### src/rtl/fork_dispatch_sched.sv
// fork_dispatch_sched: steers whole tlast-delimited packets from one AXI-Stream input onto one of
// Channel output lanes, round-robin or by a route field in the first beat. Packets aimed at a
// disabled lane are consumed and dropped.
// Optional build macro: FORK_DISPATCH_STAT_EN adds a saturating forwarded-beat counter on
// o_frame_cnt; without it o_frame_cnt is tied to zero.
module fork_dispatch_sched #(
    parameter int unsigned Channel    = 4,
    parameter int unsigned DATA_WIDTH = 64,
    parameter int unsigned ROUTE_LSB  = 60,
    parameter int unsigned CNT_WIDTH  = 32
) (
    input  logic                          s_axis_aclk,
    input  logic                          s_axis_aresetn,
    input  logic                          cfg_route_mode,
    input  logic [Channel-1:0]            cfg_chan_en,
    output logic                          s_axis_tready,
    input  logic [DATA_WIDTH-1:0]         s_axis_tdata,
    input  logic                          s_axis_tlast,
    input  logic                          s_axis_tvalid,
    input  logic [Channel-1:0]            m_axis_tready,
    output logic [Channel*DATA_WIDTH-1:0] m_axis_tdata,
    output logic [Channel-1:0]            m_axis_tlast,
    output logic [Channel-1:0]            m_axis_tvalid,
    output logic                          o_busy,
    output logic [Channel-1:0]            o_pkt_done,
    output logic                          o_err_drop,
    output logic [CNT_WIDTH-1:0]          o_frame_cnt
);

    localparam int unsigned CW = $clog2(Channel);
    localparam int unsigned NumSel = 1 << CW;

    typedef enum logic [1:0] {StIdle, StFwd, StDrop} state_e;

    state_e state_q, state_d;

    logic [CW-1:0] sel_q;
    logic [CW-1:0] rr_last_q;

    // Enable mask padded to the full select range so out-of-range route values read as disabled.
    logic [NumSel-1:0] en_pad;

    logic [CW-1:0] rr_sel;
    logic          rr_found;
    logic [CW:0]   rr_idx;
    logic [CW-1:0] route_sel;
    logic          route_ok;
    logic [CW-1:0] pick_sel;
    logic          pick_ok;

    logic                  fwd_hs;
    logic                  pkt_start;
    logic [DATA_WIDTH-1:0] lane_data_q [Channel];
    logic [Channel-1:0]    lane_valid_q;
    logic [Channel-1:0]    lane_last_q;
    logic [Channel-1:0]    pkt_done_q;
    logic                  err_drop_q;

    // Lane selection: round-robin search and route-field decode, evaluated while idle.
    always_comb begin
        en_pad = '0;
        en_pad[Channel-1:0] = cfg_chan_en;

        rr_sel   = '0;
        rr_found = 1'b0;
        rr_idx   = '0;
        // Search upward from the lane after rr_last, wrapping; the last probe revisits rr_last.
        for (int unsigned k = 1; k <= Channel; k++) begin
            rr_idx = {1'b0, rr_last_q} + (CW+1)'(k);
            if (rr_idx >= (CW+1)'(Channel)) begin
                rr_idx = rr_idx - (CW+1)'(Channel);
            end
            if (!rr_found && en_pad[rr_idx[CW-1:0]]) begin
                rr_found = 1'b1;
                rr_sel   = rr_idx[CW-1:0];
            end
        end

        route_sel = s_axis_tdata[ROUTE_LSB +: CW];
        route_ok  = en_pad[route_sel];

        pick_sel = cfg_route_mode ? route_sel : rr_sel;
        pick_ok  = cfg_route_mode ? route_ok : rr_found;
    end

    assign pkt_start = (state_q == StIdle) && s_axis_tvalid;
    assign fwd_hs    = (state_q == StFwd) && s_axis_tvalid && s_axis_tready;

    // FSM state register.
    always_ff @(posedge s_axis_aclk or negedge s_axis_aresetn) begin
        if (!s_axis_aresetn) begin
            state_q <= StIdle;
        end else begin
            state_q <= state_d;
        end
    end

    // FSM next-state: packet start picks FWD or DROP, a tlast handshake returns to IDLE.
    always_comb begin
        state_d = state_q;
        unique case (state_q)
            StIdle: begin
                if (s_axis_tvalid) begin
                    state_d = pick_ok ? StFwd : StDrop;
                end
            end
            StFwd, StDrop: begin
                if (s_axis_tvalid && s_axis_tready && s_axis_tlast) begin
                    state_d = StIdle;
                end
            end
            default: state_d = StIdle;
        endcase
    end

    // FSM outputs: input ready is withheld while idle and follows the selected lane in FWD.
    always_comb begin
        s_axis_tready = 1'b0;
        unique case (state_q)
            StFwd:   s_axis_tready = !lane_valid_q[sel_q] || m_axis_tready[sel_q];
            StDrop:  s_axis_tready = 1'b1;
            default: s_axis_tready = 1'b0;
        endcase
    end

    // Latch the chosen lane per packet; round-robin pointer advances only on a forwarded start.
    always_ff @(posedge s_axis_aclk or negedge s_axis_aresetn) begin
        if (!s_axis_aresetn) begin
            sel_q     <= '0;
            rr_last_q <= CW'(Channel - 1);
        end else if (pkt_start) begin
            sel_q <= pick_sel;
            if (!cfg_route_mode && pick_ok) begin
                rr_last_q <= pick_sel;
            end
        end
    end

    // Drop pulse is registered so it lands on the first DROP cycle.
    always_ff @(posedge s_axis_aclk or negedge s_axis_aresetn) begin
        if (!s_axis_aresetn) begin
            err_drop_q <= 1'b0;
        end else begin
            err_drop_q <= pkt_start && !pick_ok;
        end
    end

    // Per-lane output registers: load from the input on a FWD handshake, drain independently.
    always_ff @(posedge s_axis_aclk or negedge s_axis_aresetn) begin
        if (!s_axis_aresetn) begin
            for (int i = 0; i < Channel; i++) begin
                lane_data_q[i] <= '0;
            end
            lane_valid_q <= '0;
            lane_last_q  <= '0;
        end else begin
            for (int i = 0; i < Channel; i++) begin
                if (fwd_hs && (sel_q == CW'(i))) begin
                    lane_data_q[i]  <= s_axis_tdata;
                    lane_last_q[i]  <= s_axis_tlast;
                    lane_valid_q[i] <= 1'b1;
                end else if (m_axis_tready[i]) begin
                    lane_valid_q[i] <= 1'b0;
                end
            end
        end
    end

    // Packet-done pulses follow a tlast handshake on each lane by one cycle.
    always_ff @(posedge s_axis_aclk or negedge s_axis_aresetn) begin
        if (!s_axis_aresetn) begin
            pkt_done_q <= '0;
        end else begin
            pkt_done_q <= lane_valid_q & m_axis_tready & lane_last_q;
        end
    end

    // Flatten lane registers onto the output bus.
    always_comb begin
        m_axis_tdata = '0;
        for (int i = 0; i < Channel; i++) begin
            m_axis_tdata[i*DATA_WIDTH +: DATA_WIDTH] = lane_data_q[i];
        end
    end

    assign m_axis_tvalid = lane_valid_q;
    assign m_axis_tlast  = lane_last_q;
    assign o_pkt_done    = pkt_done_q;
    assign o_err_drop    = err_drop_q;
    assign o_busy        = (state_q != StIdle) || (|lane_valid_q);

`ifdef FORK_DISPATCH_STAT_EN
    logic [CNT_WIDTH-1:0] frame_cnt_q;

    // Saturating count of forwarded input beats; only reset clears it.
    always_ff @(posedge s_axis_aclk or negedge s_axis_aresetn) begin
        if (!s_axis_aresetn) begin
            frame_cnt_q <= '0;
        end else if (fwd_hs && !(&frame_cnt_q)) begin
            frame_cnt_q <= frame_cnt_q + CNT_WIDTH'(1);
        end
    end

    assign o_frame_cnt = frame_cnt_q;
`else
    assign o_frame_cnt = '0;
`endif

endmodule
### config.mk
export PLATFORM = ihp-sg13g2
export DESIGN_NAME = fork_dispatch_sched
export DESIGN_NICKNAME = d
export VERILOG_FILES = /design/src/rtl/fork_dispatch_sched.sv
export SDC_FILE = /design/constraint.sdc
export NUM_CORES = 1
export LEC_CHECK = 0
export BUFFER_PORTS_ARGS = -buffer_cell sg13g2_buf_2
export CAP_MARGIN = 20
export CORE_MARGIN = 20
export CORE_UTILIZATION = 33
export DETAILED_ROUTE_END_ITERATION = 10
export HOLD_SLACK_MARGIN = 0.15
export PLACE_DENSITY = 0.64
export SETUP_SLACK_MARGIN = 0.2
export SYNTH_ARGS = -nofsm -noshare
export SYNTH_HDL_FRONTEND = slang
export SYNTH_SLANG_ARGS = --single-unit
export TNS_END_PERCENT = 10
### constraint.sdc
create_clock -name s_axis_aclk -period 1.24 [get_ports s_axis_aclk]
set_input_delay 0.062 -clock s_axis_aclk [delete_from_list [all_inputs] [get_ports s_axis_aclk]]
set_output_delay 0.062 -clock s_axis_aclk [all_outputs]
set_load 0.01 [all_outputs]
==> Yosys cells after proc, flatten, opt, wreduce, memory -nomap -nowiden <==
Cells that the tools add are included.
{ "word_totals": {"memories": 0, "ff_bits": 275, "rom_bits": 0, "wordCells": 118, "latchBits": 0, "ram_bits": 0, "in_bits": 77, "out_inout_bits": 303} }
{ "classes": {"multipliers": 0, "n_lt_le_gt_ge": 10, "mux": 41, "div_mod_pow": 0, "addsub": 8, "bitwise_logic": 2, "shift": 0, "reduce_logical": 33, "eq_ne": 7} }
{ "op_table": {"columns": ["op", "count"], "rows": [
  ["two-way mux 2 bit", 12],
  ["two-way mux 1 bit", 20],
  ["less-than comparator 2 x 3 -> 1 bit (second input constant)", 6],
  ["binary-select mux 1 bit (select 2 bit)", 7],
  ["logical AND 1 bit", 14],
  ["greater-or-equal comparator 3 bit (second input constant)", 4],
  ["nonzero test 2 bit", 5],
  ["AND 4 bit", 2],
  ["subtractor 2 x 1 -> 2 bit (second input constant)", 4],
  ["adder 2 x 2 -> 3 bit (second input constant)", 2],
  ["== test 2 bit (second input constant)", 3],
  ["logical NOT 1 bit", 6],
  ["== test 2 x 1 -> 1 bit (second input constant)", 2],
  ["logical NOT 2 bit", 2],
  ["inequality test 2 bit (second input constant)", 2],
  ["one-hot mux 2 bit (2 select lines)", 1],
  ["AND reduction 2 bit", 2],
  ["OR reduction 4 bit", 1],
  ["adder 2 x 1 -> 3 bit (second input constant)", 1],
  ["adder 2 x 3 -> 3 bit (second input constant)", 1],
  ["logical OR 1 bit", 2],
  ["one-hot mux 1 bit (2 select lines)", 1],
  ["OR reduction 2 bit", 1]
]} }

==> Longest topological paths before layout <==
Gate-level depths: netlist of the first run.
{ "depth": {"word_depth": 19, "mapped_depth": 6, "depth_no_buf": 4} }

==> Worst setup path after synthesis of the first run <==
No wires, ideal clock.
{ "synth_timing": {"kind": "reg-to-reg", "from": "reg sel_q[1]", "to": "reg lane_data_q, in the netlist m_axis_tdata[152]", "t_arrival_ps": 956, "stages_incl_launch_ff": 7, "path_slack_ps": 162, "path_cell_list": "dfrbpq_1 > buf_1 > inv_1 > nor4_2 > buf_4 > buf_8 > mux2_1"} }
{ "synth_via": {"elab_chain_len": 7, "word_cells_on_any_way": 10, "cone_classes": "1 x eq/ne; 5 x mux; 4 x reduce/logical"} }
{ "synth_lines": {"columns": ["element", "line", "rtl"], "rows": [
  ["start: declaration", "37", "logic [CW-1:0] sel_q;"],
  ["start signal: assignment", "132", "sel_q <= pick_sel;"],
  ["binary-select mux 1 bit (select 2 bit)", "120", "StFwd: s_axis_tready = !lane_valid_q[sel_q] || m_axis_tready[sel_q];"],
  ["two-way mux 1 bit (implied by the code)", "120", null],
  ["logical NOT 1 bit", "120", null],
  ["logical OR 1 bit", "120", null],
  ["one-hot mux 1 bit (2 select lines)", "119", "unique case (state_q)"],
  ["logical AND 1 bit", "87", "assign fwd_hs = (state_q == StFwd) && s_axis_tvalid && s_axis_tready;"],
  ["logical AND 1 bit (*)", "158", "if (fwd_hs && (sel_q == CW'(i))) begin"],
  ["end signal: indexed assignment", "159", "lane_data_q[i] <= s_axis_tdata;"],
  ["end: declaration", "53", "logic [DATA_WIDTH-1:0] lane_data_q [Channel];"]
]} }
Mark *: on every way between the ends. The rest lies on a longest branch, timed or not. The select of a mux whose other input is x is not followed.
A chain may end at the register's enable or synchronous reset.

==> Worst setup path after layout of the first run <==
{ "layout_timing": {"from": "reg lane_valid_q[2], in the netlist m_axis_tvalid[2]", "to": "reg lane_valid_q[2], in the netlist m_axis_tvalid[2]"} }
{ "layout_via": {"elab_chain_len": 8, "word_cells_on_any_way": 9, "cone_classes": "4 x mux; 5 x reduce/logical"} }
{ "layout_lines": {"columns": ["element", "line", "rtl"], "rows": [
  ["start: declaration", "54", "logic [Channel-1:0] lane_valid_q;"],
  ["start signal: assignment", "154", "lane_valid_q <= '0;"],
  ["start signal: indexed assignment", "161", "lane_valid_q[i] <= 1'b1;"],
  ["start signal: indexed assignment", "163", "lane_valid_q[i] <= 1'b0;"],
  ["binary-select mux 1 bit (select 2 bit) (*)", "120", null],
  ["two-way mux 1 bit (implied by the code) (*)", "120", null],
  ["logical NOT 1 bit (*)", "120", null],
  ["logical OR 1 bit (*)", "120", null],
  ["one-hot mux 1 bit (2 select lines) (*)", "119", null],
  ["logical AND 1 bit (*)", "87", null],
  ["logical AND 1 bit (*)", "158", null],
  ["two-way mux 1 bit or nonzero test 2 bit (tied branches)", null, null]
]} }
Marked as above.

==> metrics.txt, run 1 <==
Via density 5.606; CTS buffer count 44; hold_sp m_axis_tready[2]; crit start category flip-flop; Die X 284.5 µm; Fin Clk Skew 7.477 ps; Crit path arrival time 1380 ps; R2R depth 13; CP Class reg -> reg; Final Total Pwr 36.99 mW; Int Pwr 28.80 mW; Hold Slack 284.8 ps; fin. max-slew vios 0; commonest non-fill, non-tap cell in the layout buf_2; Area after DPL 23610 µm²; core area 58180 µm²; Mapped Area 19730 µm²; Ports 380; r2r startpoint m_axis_tvalid[2]$_DFFE_PN0P_; Crit path required time 1420 ps; final hold violations 0; sw frac 22.13%; nets@finish 1330; status complete, no violations; most frequent cells in the layout buf_2, dfrbpq_1, mux2_1; DRT Wirelength 48.59 mm; total track usage 7.577%; reg-to-reg slack, setup 40 ps; post-route setup TNS 0 ps; mean area per synthesized cell 29.49 µm²; area grow syn2layout 44.88%; combinational share of power 25.9%; CTS tree done; # DRC 0; hold path cells 6; Diodes inserted 0; vias in the first global route 8075; Yosys cell types 26; PortBufs 347; Least-Margin Pin Slew 237.1 ps; Initial Util 33.91%; initial DRC count 273; die area 80950 µm²; # Taps 0; FMAX 836.0 MHz; grt ovf 0; maxcap violations 0; GPL Wtd Cong 0.6045; maximum vdd drop 18.79 mV; first-pass GRT wire length 68.69 mm; antenna viol nets, final 0; routed len/inst 38.65 µm; initial antenna violation count 0; Final Critical Period 1196 ps; crit-path max FO 2; Design Area, Final 28580 µm²; Setup WS pre-CTS 7.264 ps; fin crit share 96.47%; Cells after Synth 669; Seq pwr share 52.7%; Initial DRT Pass Iterations 4; post-route setup slack 43.77 ps; worst reg2reg endpoint m_axis_tvalid[2]$_DFFE_PN0P_; via count 7047; PD cells 1294 nW/µm²; clk sinks 275; layout cell share with drive strength beyond 1 38.82%; Slew HR 90.54%; H-tree depth 3; Worst Hold Class in -> reg; Clock Tree Root buf_8; Ys Warns 1; RSZ-0062 raised after global routing yes; LEAKAGE 2163 nW; Die Y 284.5 µm; clock latency on the worst-skew pair 300 ps; num rows 63; Clk pwr share 21.5%; Max Buffers Root-to-Sink 3; clk slew on worst S/H paths 30 ps; hold path endpoint m_axis_tvalid[2]$_DFFE_PN0P_; Sw Pwr 8.183 mW; FF+latch count, synth 275; crit end category flip-flop; Setup-failing EPs final 0; register area share after synthesis 68.28%; max-fanout violation count 0; largest net degree at the start of global routing 9; post-DP HPWL 37.64 mm
[metal layers]
layer / routed length (µm) / vias to the layer above / track usage [%]
Metal1: - / 3687 / -
Metal2: 24390 / 3320 / 17.24
Metal3: 23840 / 40 / 13.42
Metal4: 355 / 0 / 0
Metal5: 0 / - / 0
[worst max-delay path by stage]
stage	startpoint	endpoint
floorplan	state_q[1]$_DFFE_PN0P_	m_axis_tdata[100]$_DFFE_PN0P_
global placement	s_axis_tvalid	m_axis_tdata[199]$_DFFE_PN0P_
detailed placement	s_axis_tvalid	m_axis_tdata[111]$_DFFE_PN0P_
CTS	m_axis_tvalid[2]$_DFFE_PN0P_	s_axis_tready
global route	m_axis_tvalid[2]$_DFFE_PN0P_	m_axis_tvalid[2]$_DFFE_PN0P_
finish	m_axis_tvalid[2]$_DFFE_PN0P_	m_axis_tvalid[2]$_DFFE_PN0P_
[Yosys cell counts]
library cell  count  area share (%)
a21o_1            1           0.064
a21oi_1           5            0.23
a221oi_1          2            0.15
and2_1            4            0.18
and3_1            4            0.26
buf_1            36             1.3
buf_2             8            0.37
buf_4             4            0.29
buf_8            16             1.9
dfrbpq_1        275              68
inv_1             4            0.11
mux2_1          262              24
mux4_1            2            0.39
nand2_1           5            0.18
nand2_2           1           0.055
nand2b_1          5            0.23
nand3b_1          1           0.064
nor2_1            6            0.22
nor2b_1           6            0.28
nor2b_2           1           0.064
nor4_1            1           0.055
nor4_2            4            0.44
o21ai_1           7            0.32
or2_1             7            0.32
or4_1             1           0.074
tielo             1           0.037
[layout make-up]
type / count / area [µm²]
multi-input combinational: 325 / 5503
inverter: 4 / 23.59
sequential: 275 / 13480
timing repair buffer: 571 / 7274
fill: 3003 / 29600
tie: 32 / 232.2
clock buffer: 50 / 2072
[timing repair]
item / in CTS / in global routing
pin swaps: 7 / 6
gates resized for setup: 52 / 68
hold buffers: 77 / 0
endpoints found under the setup margin: 257 / 270
setup buffers: 29 / 8
gates cloned: 0 / 0
hold endpoints to repair: 275 / 0
[worst max-delay path, cell delays in order, from the launching register on]
cell and delay [ps]:
dfrbpq_1 180, nor2b_2 110, buf_2 90, buf_1 60
buf_1 70, buf_1 60, buf_1 60, buf_1 60
buf_1 60, buf_1 60, buf_1 60, buf_1 60
buf_1 70, or2_1 70
[stage by stage]
step	std cells	util, %
after floorplan	700	-
after global placement	1091	40.55
after detailed placement	1093	40.57
after CTS	1249	47.51
after global routing	1257	49.13
final	1257	49.13
[registers in the layout, summed over array words and instances (netlist names)]
name           flops
m_axis_tdata     256
o_err_drop         1
state_q            2
m_axis_tvalid      4
m_axis_tlast       4
rr_last_q          2
sel_q              2
o_pkt_done         4
[kinds of logic after synthesis]
group,share of synthesized area [%]
DFF,68.28
muxes,24.48
and+or+nand+nor,2.428
buffers and inverters,4.010
other,0.03678
AOI/OAI and AO/OA,0.7633
[power by group through the flow]
stage / Sequential (mW) / Clock (mW) / Combinational [mW]
final: 19.5 / 7.94 / 9.57
after CTS: 19.5 / 8.03 / 9.19
after detailed placement: 19.5 / 0 / 8.75
after floorplan: 19.9 / 0 / 3.35
after global placement: 19.5 / 0 / 8.62
after global routing: 19.8 / 8.33 / 10.2
(Power assumes the default switching activity.)
==> run 2, diff against run 1 <==
ABC_AREA = 1   (was unset)
==> run 2 against run 1 <==
  * The flow now finishes with violations (negative setup slack)
  * Global-route usage up 0.55 points
  * Core utilization down 1.3 points
  * Routed wire length up 11%
  * Clock power up 0.8%
  * Power down 1.6%
  * Count of clock-buffer cells in the layout unchanged
  * Die area up 4.1%
  * Critical path type unchanged
  * Flip-flop and latch count unchanged
  * Sequential power about the same
==> metrics.txt, run 2 <==
Slew HR 89.55% (-0.99 points); Filler Cell Count 3386 (+13%); CP Class reg -> reg; LEAKAGE 2282 nW (+5.5%); Initial DRT Pass Iterations 4 (unchanged); status finished with violations; Int Pwr 27.25 mW (-5.4%); PD cells 1237 nW/µm² (-4.4%); PortBufs 347 (unchanged); Fin Clk Skew 15.04 ps (+7.567 ps); clk sinks 275 (unchanged); Clock Tree Root buf_8; # Taps 0 (unchanged); post-route setup slack -138.4 ps (-182.1 ps); commonest non-fill, non-tap cell in the layout buf_2; initial DRC count 405 (+48%); Finished Core Util 47.88% (-1.3 points); most area-consuming cells after synthesis dfrbpq_1, o21ai_1, nand2_1; fin crit share 111.2% (+15 points); crit-path max FO 8 (+6); Via density 5.595 (-0.20%); maxcap violations 0 (unchanged); register area share after synthesis 65.14% (-3.1 points); crit start category flip-flop; Yosys cell types 26 (unchanged); total track usage 8.129% (+0.55 points); crit end category flip-flop; Die X 290.3 µm (+2.0%); Design Area, Final 29420 µm² (+2.9%); Mapped Area 20680 µm² (+4.8%); post-route setup TNS -19520 ps (-19520 ps); Setup WS pre-CTS -157.5 ps (-164.7 ps); Area after DPL 25080 µm² (+6.2%); Crit path required time 1390 ps (-30 ps); max-fanout violation count 0 (unchanged); GPL Wtd Cong 0.6192 (+2.4%); sw frac 25.13% (+3.0 points); via count 9573 (+36%); Initial Util 33.66% (-0.25 points); final hold violations 0 (unchanged); antenna viol nets, final 0 (unchanged); max reg flops 256 (unchanged); post-DP HPWL 41.94 mm (+11%); fin cells 1711 (+36%); layout cell share with drive strength beyond 1 35.07% (-3.8 points); initial antenna violation count 0 (unchanged); num rows 65 (+3.2%); core area 61440 µm² (+5.6%); top cell type by total area after synthesis dfrbpq_1; maximum vdd drop 27.43 mV (+46%); routed len/inst 31.64 µm (-18%); Seq pwr share 52.8% (about the same); area grow syn2layout 42.25%; Ports 380 (unchanged); Metal2 wire length 27.47 mm (+13%); mean area per synthesized cell 18.89 µm² (-36%); CTS tree done; RSZ-0062 raised after global routing yes; H-tree depth 3 (unchanged); grt ovf 0 (unchanged); most common library cells after synthesis dfrbpq_1, nand2_1, o21ai_1, inv_1, nor2_1; vias in the first global route 9989 (+24%); CTS buffer count 44 (unchanged); largest net degree at the start of global routing 9 (unchanged); Crit path arrival time 1530 ps (+150 ps); Final Critical Period 1378 ps (+182.1 ps); FF+latch count, synth 275 (unchanged); first-pass GRT wire length 78.88 mm (+15%); Primary FF master, synth dfrbpq_1; Clk pwr share 22.0% (+0.5 points); routed wl Metal4 529 µm (+49%); Metal3 Routed Length 26.14 mm (+9.6%); Setup-failing EPs final 256 (+256); Diodes inserted 0 (unchanged); FMAX 725.5 MHz (-13%); fin. max-slew vios 0 (unchanged); share of the synthesized area in the top cell type 65.14% (-3.1 points); Worst Hold Class in -> reg; most frequent cells in the layout buf_2, dfrbpq_1, nand2_1; clock latency on the worst-skew pair 310 ps (about the same); Least-Margin Pin Slew 262.1 ps (+24.94 ps); most frequent cell after synthesis dfrbpq_1; combinational share of power 25.2% (-0.7 points); Cells after Synth 1095 (+64%); Ys Warns 1 (unchanged); DRT Wirelength 54.14 mm (+11%); failing checks negative setup slack; Sw Pwr 9.147 mW (+12%); Die Y 290.3 µm (+2.0%); Max Buffers Root-to-Sink 3 (unchanged); Inst Count DP 1574 (+44%); # DRC 0 (unchanged); clk slew on worst S/H paths 30 ps (about the same); die area 84290 µm² (+4.1%); nets@finish 1784 (+34%)
==> run 2: power groups by stage <==
stage / sequential, mW / combinational [mW] / clock [mW]
detailed placement: 19.2 / 8.46 / 0
CTS: 19.2 / 9.01 / 8.06
floorplan: 19.5 / 3.19 / 0
global route: 19.5 / 10.0 / 8.38
finish: 19.2 / 9.17 / 8.00
global placement: 19.2 / 8.24 / 0
==> run 2: final cells by class <==
type / count / area [µm²] / share of cell area (%)
timing repair buffer: 630 / 7729 / 26.27
inverter: 87 / 489.9 / 1.665
clock buffer: 50 / 2072 / 7.043
sequential: 275 / 13480 / 45.81
tie: 32 / 232.2 / 0.7894
multi-input combinational: 637 / 5418 / 18.42
==> run 2: metal layers <==
layer   part of all wire [%]  GRT usage, %  vias to the layer above
Metal1                     -             -                     4930
Metal2                    51         18.86                     4563
Metal3                    48         14.04                       80
Metal4                  0.98       0.07620                        0
Metal5                     0             0                        -
==> run 2: worst max-delay path: stages, from the launching register on <==
cell and delay [ps]:
dfrbpq_2 250, inv_4 50, nor2_2 60, nand2_1 60
nand2_1 60, nor2_2 50, nand2_2 40, nand2_2 60
inv_2 50, nand3_1 90, buf_4 110, buf_8 90
buf_16 90, buf_16 80, o21ai_1 120
==> run 2: final timing paths <==
kind | slack [ps] | from | endpoint | depth (start not counted)
max | -140 | sel_q[1]$_DFFE_PN0P_ | m_axis_tdata[23]$_DFFE_PN0P_ | 14
min | 180 | cfg_chan_en[0] | o_err_drop$_DFF_PN0_ | 6
max in group asynchronous | 620 | s_axis_aresetn | m_axis_tdata[187]$_DFFE_PN0P_ | 3
min reg2reg | 280 | m_axis_tdata[31]$_DFFE_PN0P_ | m_axis_tdata[31]$_DFFE_PN0P_ | 2
max reg2reg | -140 | sel_q[1]$_DFFE_PN0P_ | m_axis_tdata[23]$_DFFE_PN0P_ | 14
min in group asynchronous | 200 | s_axis_aresetn | m_axis_tdata[160]$_DFFE_PN0P_ | 2
==> run 2: cells by family after synthesis <==
logic type | Yosys count | share of synthesized area [%]
buffers and inverters | 182 | 9.546
xor gates and xnor gates | 2 | 0.1404
other | 1 | 0.03509
DFF | 275 | 65.14
AOI/OAI and AO/OA | 274 | 12.05
and+or+nand+nor | 361 | 13.08
==> run 2: per-stage QoR <==
stage	hold slack (ps)	total power [mW]
final	180.5	36.40
after global routing	185.8	37.91
after CTS	-8.043	36.31
after detailed placement	253.4	27.68
after global placement	250.5	27.47
after floorplan	135.8	22.65
==> run 2: repair_timing <==
| action | CTS | global route |
|---|---|---|
| setup endpoints to repair | 272 | 272 |
| gates resized for setup | 89 | 36 |
| hold endpoints to repair | 275 | 4 |
| pin swaps | 12 | 15 |
| hold buffers | 70 | 1 |
| setup buffers | 12 | 4 |
